## src/rtl/fifo_sync_pkg.sv

```systemverilog
// Shared types and helpers for the programmable synchronous FIFO.
package fifo_sync_pkg;

  localparam int unsigned FIFO_MAX_DEPTH = 1024;

  typedef enum logic {
    FIFO_MODE_REG  = 1'b0,
    FIFO_MODE_FWFT = 1'b1
  } fifo_mode_e;

  function automatic int unsigned cnt_width(input int unsigned depth);
    return $clog2(depth + 1);
  endfunction

endpackage

```

## src/rtl/fifo_ram_sdp.sv

```systemverilog
// Simple dual-port storage array: one write port, one read port that is either
// combinational (REG_OUT=0) or registered on re_i (REG_OUT=1, cleared by rst_i).
module fifo_ram_sdp #(
  parameter int unsigned WIDTH   = 32,
  parameter int unsigned DEPTH   = 16,
  parameter bit          REG_OUT = 1'b0
) (
  input  logic                     clk_i,
  input  logic                     rst_i,
  input  logic                     we_i,
  input  logic [$clog2(DEPTH)-1:0] waddr_i,
  input  logic [WIDTH-1:0]         wdata_i,
  input  logic                     re_i,
  input  logic [$clog2(DEPTH)-1:0] raddr_i,
  output logic [WIDTH-1:0]         rdata_o
);

  logic [WIDTH-1:0] mem_q [DEPTH];

  always_ff @(posedge clk_i) begin
    if (we_i) begin
      mem_q[waddr_i] <= wdata_i;
    end
  end

  generate
    if (REG_OUT) begin : g_reg
      logic [WIDTH-1:0] rdata_q;

      always_ff @(posedge clk_i) begin
        if (rst_i) begin
          rdata_q <= '0;
        end else if (re_i) begin
          rdata_q <= mem_q[raddr_i];
        end
      end

      assign rdata_o = rdata_q;
    end else begin : g_comb
      logic unused_rd_ctl;

      assign unused_rd_ctl = rst_i ^ re_i;
      assign rdata_o       = mem_q[raddr_i];
    end
  endgenerate

endmodule

```

## src/rtl/fifo_sync_prog.sv

```systemverilog
// Synchronous FIFO, any depth 2..1024, programmable almost flags, FWFT or registered read.
// Define FIFO_SYNC_PROG_ERR_EN to build the sticky overflow/underflow registers.
module fifo_sync_prog
  import fifo_sync_pkg::*;
#(
  parameter int unsigned WIDTH    = 32,
  parameter int unsigned DEPTH    = 16,
  parameter int unsigned AF_LEVEL = DEPTH - 2,
  parameter int unsigned AE_LEVEL = 2,
  parameter int unsigned FWFT     = 1
) (
  input  logic                        clk,
  input  logic                        rest,
  input  logic                        flush,
  input  logic                        write,
  input  logic [WIDTH-1:0]            write_data,
  input  logic                        read,
  output logic [WIDTH-1:0]            read_data,
  output logic                        full,
  output logic                        empty,
  output logic                        almost_full,
  output logic                        almost_empty,
  output logic [cnt_width(DEPTH)-1:0] count,
  output logic                        overflow,
  output logic                        underflow
);

  localparam int unsigned CW      = cnt_width(DEPTH);
  localparam int unsigned AW      = $clog2(DEPTH);
  localparam fifo_mode_e  MODE    = (FWFT != 0) ? FIFO_MODE_FWFT : FIFO_MODE_REG;
  localparam logic [CW-1:0] DEPTH_C = CW'(DEPTH);
  localparam logic [CW-1:0] AF_C    = CW'(AF_LEVEL);
  localparam logic [CW-1:0] AE_C    = CW'(AE_LEVEL);
  localparam logic [AW-1:0] LAST_C  = AW'(DEPTH - 1);

  generate
    if (DEPTH < 2 || DEPTH > FIFO_MAX_DEPTH) begin : g_bad_depth
      $error("fifo_sync_prog: DEPTH=%0d outside 2..%0d", DEPTH, FIFO_MAX_DEPTH);
    end
    if (!(AE_LEVEL < AF_LEVEL && AF_LEVEL <= DEPTH)) begin : g_bad_levels
      $error("fifo_sync_prog: need AE_LEVEL(%0d) < AF_LEVEL(%0d) <= DEPTH(%0d)",
             AE_LEVEL, AF_LEVEL, DEPTH);
    end
    if (WIDTH < 1 || WIDTH > 256) begin : g_bad_width
      $error("fifo_sync_prog: WIDTH=%0d outside 1..256", WIDTH);
    end
  endgenerate

  logic [AW-1:0] wr_ptr_q, wr_ptr_d;
  logic [AW-1:0] rd_ptr_q, rd_ptr_d;
  logic [CW-1:0] count_q,  count_d;
  logic          full_q, empty_q, af_q, ae_q;
  logic          wr_acc, rd_acc;
  logic          ram_we, ram_re;

  // Explicit wrap compare keeps non-power-of-two depths correct.
  function automatic logic [AW-1:0] ptr_inc(input logic [AW-1:0] p);
    return (p == LAST_C) ? '0 : p + 1'b1;
  endfunction

  always_comb begin
    wr_acc   = write && (!full_q || read);
    rd_acc   = read && !empty_q;
    wr_ptr_d = wr_ptr_q;
    rd_ptr_d = rd_ptr_q;
    count_d  = count_q;
    if (flush) begin
      wr_ptr_d = '0;
      rd_ptr_d = '0;
      count_d  = '0;
    end else begin
      if (wr_acc) wr_ptr_d = ptr_inc(wr_ptr_q);
      if (rd_acc) rd_ptr_d = ptr_inc(rd_ptr_q);
      if (wr_acc && !rd_acc) begin
        count_d = count_q + 1'b1;
      end else if (rd_acc && !wr_acc) begin
        count_d = count_q - 1'b1;
      end
    end
    ram_we = wr_acc && !flush && !rest;
    ram_re = rd_acc && !flush;
  end

  // Flags are computed from the next count so they line up with count itself.
  always_ff @(posedge clk) begin
    if (rest) begin
      wr_ptr_q <= '0;
      rd_ptr_q <= '0;
      count_q  <= '0;
      full_q   <= 1'b0;
      empty_q  <= 1'b1;
      af_q     <= 1'b0;
      ae_q     <= 1'b1;
    end else begin
      wr_ptr_q <= wr_ptr_d;
      rd_ptr_q <= rd_ptr_d;
      count_q  <= count_d;
      full_q   <= (count_d == DEPTH_C);
      empty_q  <= (count_d == '0);
      af_q     <= (count_d >= AF_C);
      ae_q     <= (count_d <= AE_C);
    end
  end

  fifo_ram_sdp #(
    .WIDTH   (WIDTH),
    .DEPTH   (DEPTH),
    .REG_OUT (MODE == FIFO_MODE_REG)
  ) u_ram (
    .clk_i   (clk),
    .rst_i   (rest),
    .we_i    (ram_we),
    .waddr_i (wr_ptr_q),
    .wdata_i (write_data),
    .re_i    (ram_re),
    .raddr_i (rd_ptr_q),
    .rdata_o (read_data)
  );

  assign count        = count_q;
  assign full         = full_q;
  assign empty        = empty_q;
  assign almost_full  = af_q;
  assign almost_empty = ae_q;

`ifdef FIFO_SYNC_PROG_ERR_EN
  logic ovf_q, udf_q, ovf_evt, udf_evt;

  assign ovf_evt = write && full_q && !read;
  // A read on an empty FIFO alongside a write is not a refusal of data.
  assign udf_evt = read && empty_q && !write;

  always_ff @(posedge clk) begin
    if (rest || flush) begin
      ovf_q <= 1'b0;
      udf_q <= 1'b0;
    end else begin
      if (ovf_evt) ovf_q <= 1'b1;
      if (udf_evt) udf_q <= 1'b1;
    end
  end

  always_ff @(posedge clk) begin
    if (!rest && !flush) begin
      assert (!ovf_evt) else $warning("fifo_sync_prog: write refused while full");
      assert (!udf_evt) else $warning("fifo_sync_prog: read refused while empty");
    end
  end

  assign overflow  = ovf_q;
  assign underflow = udf_q;
`else
  assign overflow  = 1'b0;
  assign underflow = 1'b0;
`endif

endmodule

```

## config.mk

```make
export PLATFORM = asap7
export DESIGN_NAME = fifo_sync_prog
export DESIGN_NICKNAME = d
export VERILOG_FILES = /design/src/rtl/fifo_sync_pkg.sv /design/src/rtl/fifo_ram_sdp.sv /design/src/rtl/fifo_sync_prog.sv
export SDC_FILE = /design/constraint.sdc
export NUM_CORES = 1
export LEC_CHECK = 0
export BUFFER_PORTS_ARGS = -buffer_cell BUFx4_ASAP7_75t_R
export CAP_MARGIN = 10
export CORE_MARGIN = 1
export CORE_UTILIZATION = 24
export CORNER = TC
export DETAILED_ROUTE_END_ITERATION = 12
export REMOVE_ABC_BUFFERS = 1
export SYNTH_ARGS = -nofsm -noshare
export SYNTH_HDL_FRONTEND = slang
export SYNTH_SLANG_ARGS = --single-unit
```

## constraint.sdc

```tcl
# times in ps, capacitances in fF
create_clock -name clk -period 260 [get_ports clk]
set_input_delay 13 -clock clk [delete_from_list [all_inputs] [get_ports clk]]
set_output_delay 13 -clock clk [all_outputs]
set_load 10 [all_outputs]
```

== Yosys cells after proc, flatten, opt, wreduce, memory -nomap -nowiden ==
Memories as Yosys holds them, arrays and structs flattened. A register that Yosys moved wholly into a read port is not among the register bits.
Cells that the tools add are included.
Widths: inputs -> output; s select.
Operators by class
  reductions and logical operators: 15
  mux-type cells: 9
  equal/unequal tests: 3
  order comparisons: 2
  $add $sub $neg: 4
Operators with widths (count)
  $mux 4: 4
  $mux 5: 3
  $add 4x1->4 const B: 2
  $eq 4x4->1 const B: 2
  $logic_and 1x1->1: 6
  $logic_not 1->1: 6
  $add 5x1->5 const B: 1
  $eq 5x5->1 const B: 1
  $ge 5x4->1 const B: 1
  $le 5x2->1 const B: 1
  $logic_not 5->1: 1
  $sub 5x1->5 const B: 1
  $mux 1: 2
  $reduce_or 2->1: 1
  $logic_or 1x1->1: 1
Storage, ports and cells
  input port bits: 37
  memories kept: 1
  register bits after elaboration: 17
  output and inout port bits: 43
  bits in writable memories: 512
Memories
  u_ram.mem_q: words 16, bits a word 32, read ports 1, clocked after memory_dff 1, write ports 1, RTL line fifo_ram_sdp.sv:18  | logic [WIDTH-1:0] mem_q [DEPTH];

== Longest topological paths before layout ==
Gate-level depths: netlist of the first run.
  depth after elaboration: 9
  gate-level depth with buffers: 8

== Cells and area by module ==
A second synthesis of the first run with hierarchy kept.
Unflattened totals
  cell total of the unflattened synthesis: 2801
  area, all modules: 360.170 um^2
By module, submodules not included
  fifo_ram_sdp: seq. area each 149.299 um^2, cells each 2673, instances 1, area an instance 344.963 um^2
  fifo_sync_prog: seq. area each 4.957 um^2, cells each 128, instances 1, area an instance 15.207 um^2

== Least setup slack after synthesis of the first run ==
OpenSTA, ideal clock, no wires.
  path type: reg2out
  start: reg (tool-made name)
  end: out read_data[31]
  slack: -28.7 ps
  cell stages (with the launch flop): 9
  required time: 247.0 ps
  arrival time: 275.7 ps
  path through: DFFHQNx1 > BUFx3 > BUFx3 > BUFx3 > NAND2x1 > OA211x2 > OR3x1 > AND3x1 > AO21x1
RTL lines
  end, declared: RTL line fifo_sync_prog.sv:18  | output logic [WIDTH-1:0] read_data,

==> run summary, run 1 <==
Input/output buffers - 77
Total power - 0.00547 W
Adder-cell area share of the yosys netlist - 0%
Top_reg_cell synth - DFFHQNx1
Slew at the pin with the worst max-slew slack - 72.8 ps
Max-slew headroom - 77.2%
Final WS setup - -170 ps
Worst skew pair latency - 110 ps
WL final - 9160 um
Post-synthesis async set-or-reset flop share - 0%
Synth Warn # - 1
Drt pass-1 iters - 4
Final Skew - 13.6 ps
Combinational share of power - 14.6%
Vias in the first global route - 22000
RSZ-0062 raised after global routing - yes
Worst-case clock buffer depth - 3
I/O pin cnt - 80
Fmax - 2.32 GHz
Compound-cell area share of the yosys netlist - 24.6%
First-pass GRT wire length - 12600 um
Status - finished, violations left
Worst hold-check path type - primary input to flip-flop
Wire length on M3 - 4350 um
Largest family of logic cells by synthesized area - compound AO/OA/AOI/OAI gates
DRT M2 WL - 3980 um
Clock power share - 36.4%
Width of the die - 40.9 um
Vias/cell - 7.26
Final ANT Viol Nets - 0
TritonCTS clock tree - done
Die height - 40.9 um
Sequential power share - 49.0%
Seq/Total Area, Yosys - 42.8%
Period minus WS final - 430 ps
Fin Hold WS - 6.41 ps
Total GRT Usage - 5.95%
Netlist Area Pre-Place - 363 sq um
Core area - 0.00150 sq mm
Max H-tree Level - 1
Fin. Hold Viols - 0
Synth unique cells - 31
Worst-path clk slew - 19 ps
Gr ovfl total - 0
Max Cap Violations - 0
Yosys reg bits - 533
CTS Sinks - 533
Nets - 3190
Top cells by count, synth - DFFHQNx1, AO21x1, NOR2x1, NAND2x1, INVx1
Switching fraction of total power - 25.5%
Fin. max-slew vios - 0
Dominant cells by area after synthesis - DFFHQNx1, AO21x1, NOR2x1
Final period util - 165%
Failing checks - negative setup slack
Share of layout cells above drive strength 1 - 32.8%
Hold depth - 5
Leakage power - 493 nW
Filler cell count in the final layout - 6545
Critical path required time - 247 ps
Power per Cell Area - 12700 mW/mm^2
Post-synthesis simple-gate area fraction - 22.5%
Standard-cell row count - 143
Initial Util - 24.2%
CTS buffer count - 31
Placer Congestion - 0.536
M4 routed WL - 703 um
Max FO, Critical Path - 32
Setup CP Type - flip-flop to output port
Mapped Cells - 2922
Root buf cell - BUFx8
# DRC - 0
Top cell type's share of synthesized area - 42.8%
Initial DRC count - 571
Via count - 25700
Avg Inst Size Synth - 0.124 sq um
Ant. Diodes - 0
Largest net degree at the start of global routing - 47
DR WL/cell - 2.59 um
Worst Reg-to-Reg Cells - 9
Final setup viols - 538
WP data arrival - 417 ps
Post-DP HPWL - 5340 um
Count leader, synth - DFFHQNx1
Worst Setup End Kind - output port
Pint - 0.00408 W
Worst Setup Start Kind - flip-flop
Die ar. - 0.00167 sq mm
Post-synth top area cell - DFFHQNx1
Sw Pwr - 0.00139 W
Max VDD drop - 6.09 mV
Place WS - -63.8 ps
Xor and xnor area share after synthesis - 0.353%
Area growth from synthesis to layout - 18.9%
worst max-delay path, cell delays in order, from the launching register on:
cell,delay [ps]
DFFHQNx3,89
BUFx6f,34
BUFx12f,24
OA211x2,45
OR3x1,30
AND3x1,17
AO21x1,25
BUFx6f,25
worst paths after layout:
path	startpoint	endpoint	slack (ps)
hold / removal	write_data[24]	u_ram.mem_q[7][24]	6
hold reg to reg	rd_ptr_q[1]	flip-flop	62
setup / recovery	flip-flop	read_data[8]	-170
setup reg to reg	full	u_ram.mem_q[4][11]	-54
per-layer routing:
metal / GRT usage (%) / part of all wire [%]
M5: 0.619 / 1.4
M2: 15.0 / 43
M7: 0 / 0
M4: 1.17 / 7.7
M3: 12.0 / 47
M6: 0 / 0
final cells by class:
cell class | instances | area, sq um | area share, %
timing repair buffer | 453 | 59.7 | 13.8
tap | 358 | 10.4 | 2.42
clock inverter | 9 | 2.14 | 0.496
inverter | 275 | 12.1 | 2.81
tie | 2 | 0.0875 | 0.0203
multi-input combinational | 1857 | 179 | 41.4
clock buffer | 49 | 12.9 | 2.98
sequential | 533 | 156 | 36.0
flip-flops by register name, indices dropped and copies added (netlist names), named ones only:
register	count
u_ram.mem_q	512
count	5
rd_ptr_q	4
wr_ptr_q	4
almost_empty	1
almost_full	1
empty	1
full	1
metrics by stage:
stage	utilization (%)	instances	area (sq um)	TNS, ps
2_1_floorplan	-	2666	340	-135989
3_3_place_gp	25.4	3287	382	-6874
3_5_place_dp	25.4	3287	382	-6856
4_1_cts	27.7	3483	416	-11941
5_1_grt	28.8	3536	432	-22728
6_report	28.8	3536	432	-17072
cells in the final DEF, fill, tap and decap left out, types with 4 or more instances in the layout:
| cell | netlist | routed |
|---|---|---|
| BUFx6f | 29 | 133 |
| AND2x2 | 20 | 16 |
| INVx1 | 275 | 269 |
| BUFx24 | 0 | 7 |
| NAND2x2 | 1 | 29 |
| INVx2 | 0 | 4 |
| OR4x1 | 7 | 7 |
| AO21x1 | 523 | 514 |
| BUFx4 | 0 | 44 |
| AND4x1 | 7 | 4 |
| OA21x2 | 101 | 101 |
| NAND2x1 | 296 | 268 |
| BUFx12f | 9 | 47 |
| BUFx16f | 0 | 37 |
| NOR2x1 | 455 | 392 |
| BUFx4f | 3 | 18 |
| INVx3 | 0 | 4 |
| BUFx10 | 0 | 16 |
| AND3x1 | 73 | 70 |
| OA211x2 | 225 | 225 |
| BUFx3 | 41 | 82 |
| OAI21x1 | 5 | 5 |
| NOR2x2 | 0 | 63 |
| BUFx2 | 175 | 115 |
| DFFHQNx1 | 533 | 529 |
| AO21x2 | 55 | 64 |
| OR3x1 | 69 | 69 |
| XNOR2x2 | 7 | 7 |
logic make-up after synthesis:
logic type,after synthesis
other,1
XOR/XNOR,8
buffers and inverters,532
AO/OA/AOI/OAI,916
AND/OR/NAND/NOR,932
flip-flops,533
power groups by stage:
stage          Combinational, W  Clock, W  Sequential (W)
3_3_place_gp           0.000691         0         0.00275
3_5_place_dp           0.000692         0         0.00275
4_1_cts                0.000779   0.00201         0.00267
6_report               0.000798   0.00199         0.00268
2_1_floorplan          0.000515         0         0.00276
5_1_grt                0.000834   0.00207         0.00268
what timing repair did:
item | CTS | global route
gates cloned | 15 | 24
setup buffers | 12 | 32
hold buffers | 112 | 0
endpoints found under the hold margin | 533 | 0
endpoints found under the setup margin | 517 | 547
pin swaps | 26 | 15
resized for setup | 211 | 173
Power figures use the tool's default switching activity.
==> run 2: changes to the inputs <==
--- a/config.mk
+++ b/config.mk
@@ -11,6 +11,7 @@
 export CORE_UTILIZATION = 24
 export CORNER = TC
 export DETAILED_ROUTE_END_ITERATION = 12
+export PLACE_DENSITY_LB_ADDON = 0.2
 export REMOVE_ABC_BUFFERS = 1
 export SYNTH_ARGS = -nofsm -noshare
 export SYNTH_HDL_FRONTEND = slang
==> run 2 against run 1 <==
Effect of this change:
- the flow still finishes with violations (negative setup slack)
- register-to-register slack better by 12 ps
- maximum frequency is 1.4% higher
- critical path depth is 2 higher
- largest cell class unchanged
- highest routed layer unchanged
==> run summary, run 2 (synthesized netlist as in run 1, its figures left out) <==
Gr ovfl total - 0 (unchanged)
Footprint of the multi-input gates - 184 sq um (+2.8%)
Input/output buffers - 77 (unchanged)
Max H-tree Level - 2 (+1)
Max FO, Critical Path - 11 (-66%)
Most frequent cells in the layout - DFFHQNx1, AO21x1, NOR2x1, INVx1, NAND2x1
Placer Congestion - 0.535 (-0.32%)
Worst-case clock buffer depth - 3 (unchanged)
Largest net degree at the start of global routing - 45 (-4.3%)
TritonCTS clock tree - done
Final ANT Viol Nets - 0 (unchanged)
Initial Util - 24.2% (unchanged)
Root buf cell - BUFx8
Commonest non-fill, non-tap cell in the layout - DFFHQNx1
Total GRT Usage - 6.86% (+0.91 points)
Max layer used - M5
Final WS setup - -164 ps (+6.00 ps)
Ant. Diodes - 0 (unchanged)
Final period util - 163% (-2.3 points)
CTS buffer count - 34 (+9.7%)
Setup CP Type - flip-flop to output port
Final setup viols - 478 (-11%)
Post-DP HPWL - 5760 um (+7.9%)
Critical path required time - 247 ps (about the same)
Status - finished, violations left
Worst Setup End Kind - output port
Worst-path clk slew - 16 ps (-3 ps)
I/O pin cnt - 80 (unchanged)
Wire length on M3 - 5050 um (+16%)
Max VDD drop - 4.48 mV (-26%)
Die height - 40.9 um (unchanged)
Die ar. - 0.00167 sq mm (unchanged)
Max FFs per register - 512 (unchanged)
M4 routed WL - 547 um (-22%)
Cells along the critical path - BUFx6f, BUFx12f, BUFx3, BUFx6f, OA211x2, OA21x2, AO21x1, AO21x1, BUFx6f
Worst hold-check path type - primary input to flip-flop
Core area - 0.00150 sq mm (unchanged)
Slowest cell on crit path - DFFHQNx3
Crit path buf inv count - 5 (+2)
First-pass GRT wire length - 14000 um (+11%)
Fin. Hold Viols - 0 (unchanged)
Most numerous cell on the critical path - BUFx6f
Fin. max-slew vios - 0 (unchanged)
Max-slew headroom - 72.2% (-5.0 points)
Via count - 26400 (+2.7%)
DRT M2 WL - 5110 um (+28%)
Final Cell Area - 451 sq um (+4.4%)
# DRC - 0 (unchanged)
Worst Setup Start Kind - flip-flop
Leakage power - 550 nW (+12%)
Max Cap Violations - 0 (unchanged)
Final Skew - 9.41 ps (-4.23 ps)
Area growth from synthesis to layout - 24.1%
Nets - 3245 (+1.7%)
Critical path's top delay family - buffers and inverters
Failing checks - negative setup slack
Width of the die - 40.9 um (unchanged)
DR WL/cell - 3.02 um (+17%)
Largest register by flop count - u_ram.mem_q
DP Area - 383 sq um (+0.24%)
Vias/cell - 7.34 (+1.2%)
RSZ-0062 raised after global routing - yes
Period minus WS final - 424 ps (-5.99 ps)
Slew at the pin with the worst max-slew slack - 88.9 ps (+16.1 ps)
Initial DRC count - 498 (-13%)
Drt pass-1 iters - 4 (unchanged)
Vias in the first global route - 22200 (+1.3%)
CP max stage delay - 83 ps (-6 ps)
Share of layout cells above drive strength 1 - 36.4% (+3.5 points)
Worst skew pair latency - 97 ps (-13 ps)
CTS Sinks - 533 (unchanged)
Filler cell count in the final layout - 6905 (+5.5%)
Total power - 0.00550 W (+0.57%)
Sequential cell area - 156 sq um (unchanged)
Fmax - 2.36 GHz (+1.4%)
WP data arrival - 411 ps (-6 ps)
WL final - 10900 um (+19%)
Power per Cell Area - 12200 mW/mm^2 (-3.6%)
Standard-cell row count - 143 (unchanged)
[run 2: changes by cell type in the layout (fill, tap and decap cells not counted), sizes merged]
cell     delta
AND2        +1
BUF        +57
INV         -1
CKINVDC     -4
[run 2: layout make-up]
cell class              instances  share of cell area (%)
multi-input cells            1858                    40.8
flip-flops and latches        533                    34.5
repair buffers                504                    16.5
clock buffers                  55                    3.03
inverters                     275                    2.70
well taps                     358                    2.32
clock inverters                 4                   0.136
tie cells                       2                  0.0194
[run 2: what timing repair did]
item / 4_1_cts / 5_1_grt
setup endpoints to repair: 490 / 537
cloned: 32 / 52
endpoints found under the hold margin: 520 / 0
pin swaps: 10 / 45
setup buffers: 21 / 46
gates resized for setup: 249 / 349
hold buffers: 97 / 0
[run 2: power breakdown]
group          internal [W]  switching, W
clock network       0.00109      0.000918
registers           0.00260     0.0000912
logic              0.000429      0.000373
total               0.00412       0.00138
[run 2: through the flow]
| step | hold WS [ps] | std cells | setup slack (ps) | util [%] | TNS, ps |
|---|---|---|---|---|---|
| after floorplan | 10.2 | 2666 | -1938 | - | -135989 |
| after global placement | 35.9 | 3292 | -64.3 | 25.5 | -4054 |
| after detailed placement | 35.9 | 3292 | -64.6 | 25.5 | -4206 |
| after CTS | 0.0399 | 3501 | -170 | 28.3 | -8990 |
| after global routing | 0.629 | 3589 | -184 | 30.0 | -16494 |
| final | 8.01 | 3589 | -164 | 30.0 | -11529 |
[run 2: metal layers]
layer | global-route usage, % | up-vias
M1 | - | 10100
M2 | 18.1 | 15200
M3 | 13.2 | 896
M4 | 1.28 | 107
M5 | 0.843 | 0
M6 | 0 | 0
M7 | 0 | -
[run 2: final timing paths]
path	startpoint	to	slack [ps]	depth (start not counted)
setup / recovery	flip-flop	read_data[2]	-164	9
hold reg to reg	u_ram.mem_q[8][13]	u_ram.mem_q[8][13]	65	2
setup reg to reg	full	u_ram.mem_q[2][18]	-42	8
hold / removal	write_data[31]	u_ram.mem_q[6][31]	8	4
[run 2: tightest hold or removal path, delay by kind of cell]
kind / cells / cell delay (ps)
buf+inv: 3 / 73
compound gates: 1 / 30
==> run 3: changes to the inputs <==
--- a/config.mk
+++ b/config.mk
@@ -7,12 +7,16 @@
 export LEC_CHECK = 0
 export BUFFER_PORTS_ARGS = -buffer_cell BUFx4_ASAP7_75t_R
 export CAP_MARGIN = 10
+export CELL_PAD_IN_SITES_DETAIL_PLACEMENT = 1
+export CELL_PAD_IN_SITES_GLOBAL_PLACEMENT = 1
 export CORE_MARGIN = 1
 export CORE_UTILIZATION = 24
 export CORNER = TC
+export CTS_CLUSTER_DIAMETER = 15
 export DETAILED_ROUTE_END_ITERATION = 12
 export PLACE_DENSITY_LB_ADDON = 0.2
 export REMOVE_ABC_BUFFERS = 1
+export SETUP_SLACK_MARGIN = 20.0
 export SYNTH_ARGS = -nofsm -noshare
 export SYNTH_HDL_FRONTEND = slang
 export SYNTH_SLANG_ARGS = --single-unit
==> run 3 against run 2 <==
Effect of this change:
- the flow still finishes with violations (negative setup slack)
- design area grew 2.3%
- first-iteration DRC count grew 13%
- clock skew grew 0.11 ps
- register-to-register slack is essentially flat
- critical path depth is the same
- worst hold slack gained 1.6 ps
- core utilization grew 0.68 points
- non-clock buffer count grew 36
- power grew 2.1%
- via count grew 3.4%
- global-route usage grew 0.31 points
- critical path type unchanged
- largest cell class unchanged
==> run summary, run 3 (synthesized netlist as in run 1, its figures left out) <==
CP max stage delay - 71 ps (-12 ps)
Period minus WS final - 419 ps (-5.14 ps)
Ant. Diodes - 0 (unchanged)
Area growth from synthesis to layout - 26.9%
Initial Util - 24.2% (unchanged)
Die ar. - 0.00167 sq mm (unchanged)
Worst Setup End Kind - output port
Filler cell count in the final layout - 7684 (+11%)
DRT M2 WL - 5310 um (+3.9%)
CTS buffer count - 36 (+5.9%)
Max H-tree Level - 2 (unchanged)
Core area - 0.00150 sq mm (unchanged)
Final ANT Viol Nets - 0 (unchanged)
Initial DRC count - 565 (+13%)
Placer Congestion - 0.544 (+1.7%)
Worst-case clock buffer depth - 3 (unchanged)
RSZ-0062 raised after global routing - yes
Final period util - 161% (-2.0 points)
Worst skew pair latency - 97 ps (about the same)
Most numerous cell on the critical path - BUFx12f
Post-DP HPWL - 6180 um (+7.2%)
Vias in the first global route - 24200 (+9.0%)
Input/output buffers - 77 (unchanged)
Cells along the critical path - BUFx12f, BUFx12f, BUFx12f, NAND2x1, OA211x2, OR3x1, AND3x1, AO21x1, BUFx6f
Largest net degree at the start of global routing - 42 (-6.7%)
Hold Path Origin - write_data[13]
Hold depth - 4 (unchanged)
DR WL/cell - 3.25 um (+7.3%)
Crit path buf inv count - 4 (-1)
Share of layout cells above drive strength 1 - 38.4% (+2.0 points)
Critical path required time - 247 ps (about the same)
Power per Cell Area - 12200 mW/mm^2 (-0.17%)
Worst Reg-to-Reg Cells - 9 (+1)
Standard-cell row count - 143 (unchanged)
Fin. max-slew vios - 0 (unchanged)
Max FO, Critical Path - 11 (unchanged)
Worst hold-check path type - primary input to flip-flop
Failing checks - negative setup slack
Root buf cell - BUFx8
Leakage power - 572 nW (+4.1%)
Nets - 3282 (+1.1%)
Total GRT Usage - 7.16% (+0.31 points)
Final core utilization - 30.7% (+0.68 points)
Setup CP Type - flip-flop to output port
Max FFs per register - 512 (unchanged)
Total power - 0.00561 W (+2.1%)
Max-slew headroom - 74.5% (+2.3 points)
Wire length on M3 - 5650 um (+12%)
Vias/cell - 7.52 (+2.4%)
Final setup viols - 528 (+10%)
Gr ovfl total - 0 (unchanged)
Fin. Hold Viols - 0 (unchanged)
Final WS setup - -159 ps (+5.14 ps)
Die height - 40.9 um (unchanged)
Commonest non-fill, non-tap cell in the layout - DFFHQNx1
I/O pin cnt - 80 (unchanged)
Max VDD drop - 4.50 mV (+0.42%)
WP data arrival - 406 ps (-5 ps)
Slowest cell on crit path - DFFHQNx3
Setup TNS - -14426 ps (-2897 ps)
Hold worst-path end - u_ram.mem_q[15][13]
TritonCTS clock tree - done
Via count - 27300 (+3.4%)
R2R Setup Slk - -42 ps (about the same)
Drt pass-1 iters - 4 (unchanged)
Fmax - 2.39 GHz (+1.2%)
Worst-path clk slew - 16 ps (about the same)
Worst Setup Start Kind - flip-flop
Status - finished, violations left
Width of the die - 40.9 um (unchanged)
Reg2reg start - full
WL final - 11800 um (+8.5%)
M4 routed WL - 624 um (+14%)
Fin Hold WS - 9.64 ps (+1.63 ps)
First-pass GRT wire length - 14700 um (+5.5%)
Critical path's top delay family - buffers and inverters
Worst reg2reg path endpoint - u_ram.mem_q[12][5]
Final Skew - 9.52 ps (+0.110 ps)
Max Cap Violations - 0 (unchanged)
Slew at the pin with the worst max-slew slack - 81.7 ps (-7.22 ps)
Most frequent cells in the layout - DFFHQNx1, AO21x1, NOR2x1, INVx1, NAND2x1
CTS Sinks - 533 (unchanged)
# DRC - 0 (unchanged)
Largest register by flop count - u_ram.mem_q
Max layer used - M5
run 3: cell types whose count changed in the layout (fill, tap and decap cells not counted), moves of 13 or more:
cell	change
NOR2x2	+16
NAND2x1	-25
BUFx4f	+20
NOR2x1	-16
BUFx12f	+30
NAND2x2	+25
BUFx3	-13
run 3: worst max path at each step:
stage,depth (start not counted),endpoint,slack (ps),from
after CTS,8,read_data[4],-163,flip-flop
final,9,read_data[16],-159,flip-flop
after detailed placement,8,read_data[19],-62,flip-flop
after floorplan,5,read_data[7],-1938,flip-flop
after global routing,9,read_data[16],-176,flip-flop
after global placement,8,read_data[19],-58,flip-flop
run 3: through the flow:
stage | setup slack, ps | cells | cell area (sq um)
CTS | -163 | 3512 | 429
floorplan | -1938 | 2666 | 340
global route | -176 | 3627 | 461
finish | -159 | 3627 | 461
global placement | -58.4 | 3301 | 384
detailed placement | -61.7 | 3301 | 384
run 3: layout make-up:
class | instances | area, sq um | area share [%]
multi-input cells | 1857 | 186 | 40.4
flip-flops and latches | 533 | 156 | 33.7
repair buffers | 540 | 81.2 | 17.6
clock buffers | 54 | 14.0 | 3.03
inverters | 275 | 12.1 | 2.63
well taps | 358 | 10.4 | 2.26
clock inverters | 8 | 1.50 | 0.326
tie cells | 2 | 0.0875 | 0.0190
run 3: worst register-to-register path, stage by stage, from the launching register on:
cell and delay [ps]:
DFFHQNx1 55, OA21x2 34, AND4x2 44, BUFx6f 24
BUFx6f 18, AND2x6 28, BUFx12f 25, BUFx12f 27
NOR2x2 13, AO21x1 24
run 3: repair_timing:
action	CTS	global route
gates cloned	31	71
setup buffers	16	45
hold buffers	102	0
endpoints found under the setup margin	556	558
hold endpoints to repair	520	0
resized for setup	331	355
pin swaps	37	37
run 3: power breakdown:
| group | internal, W | switching [W] |
|---|---|---|
| combinational | 0.000445 | 0.000376 |
| sequential | 0.00260 | 0.000105 |
| clock | 0.00114 | 0.000951 |
run 3: routing by layer:
metal / track usage [%] / vias to the layer above
M2: 17.9 / 15900
M4: 1.25 / 116
M1: - / 10200
M5: 0.934 / 0
M6: 0 / 0
M7: 0 / -
M3: 14.6 / 1007
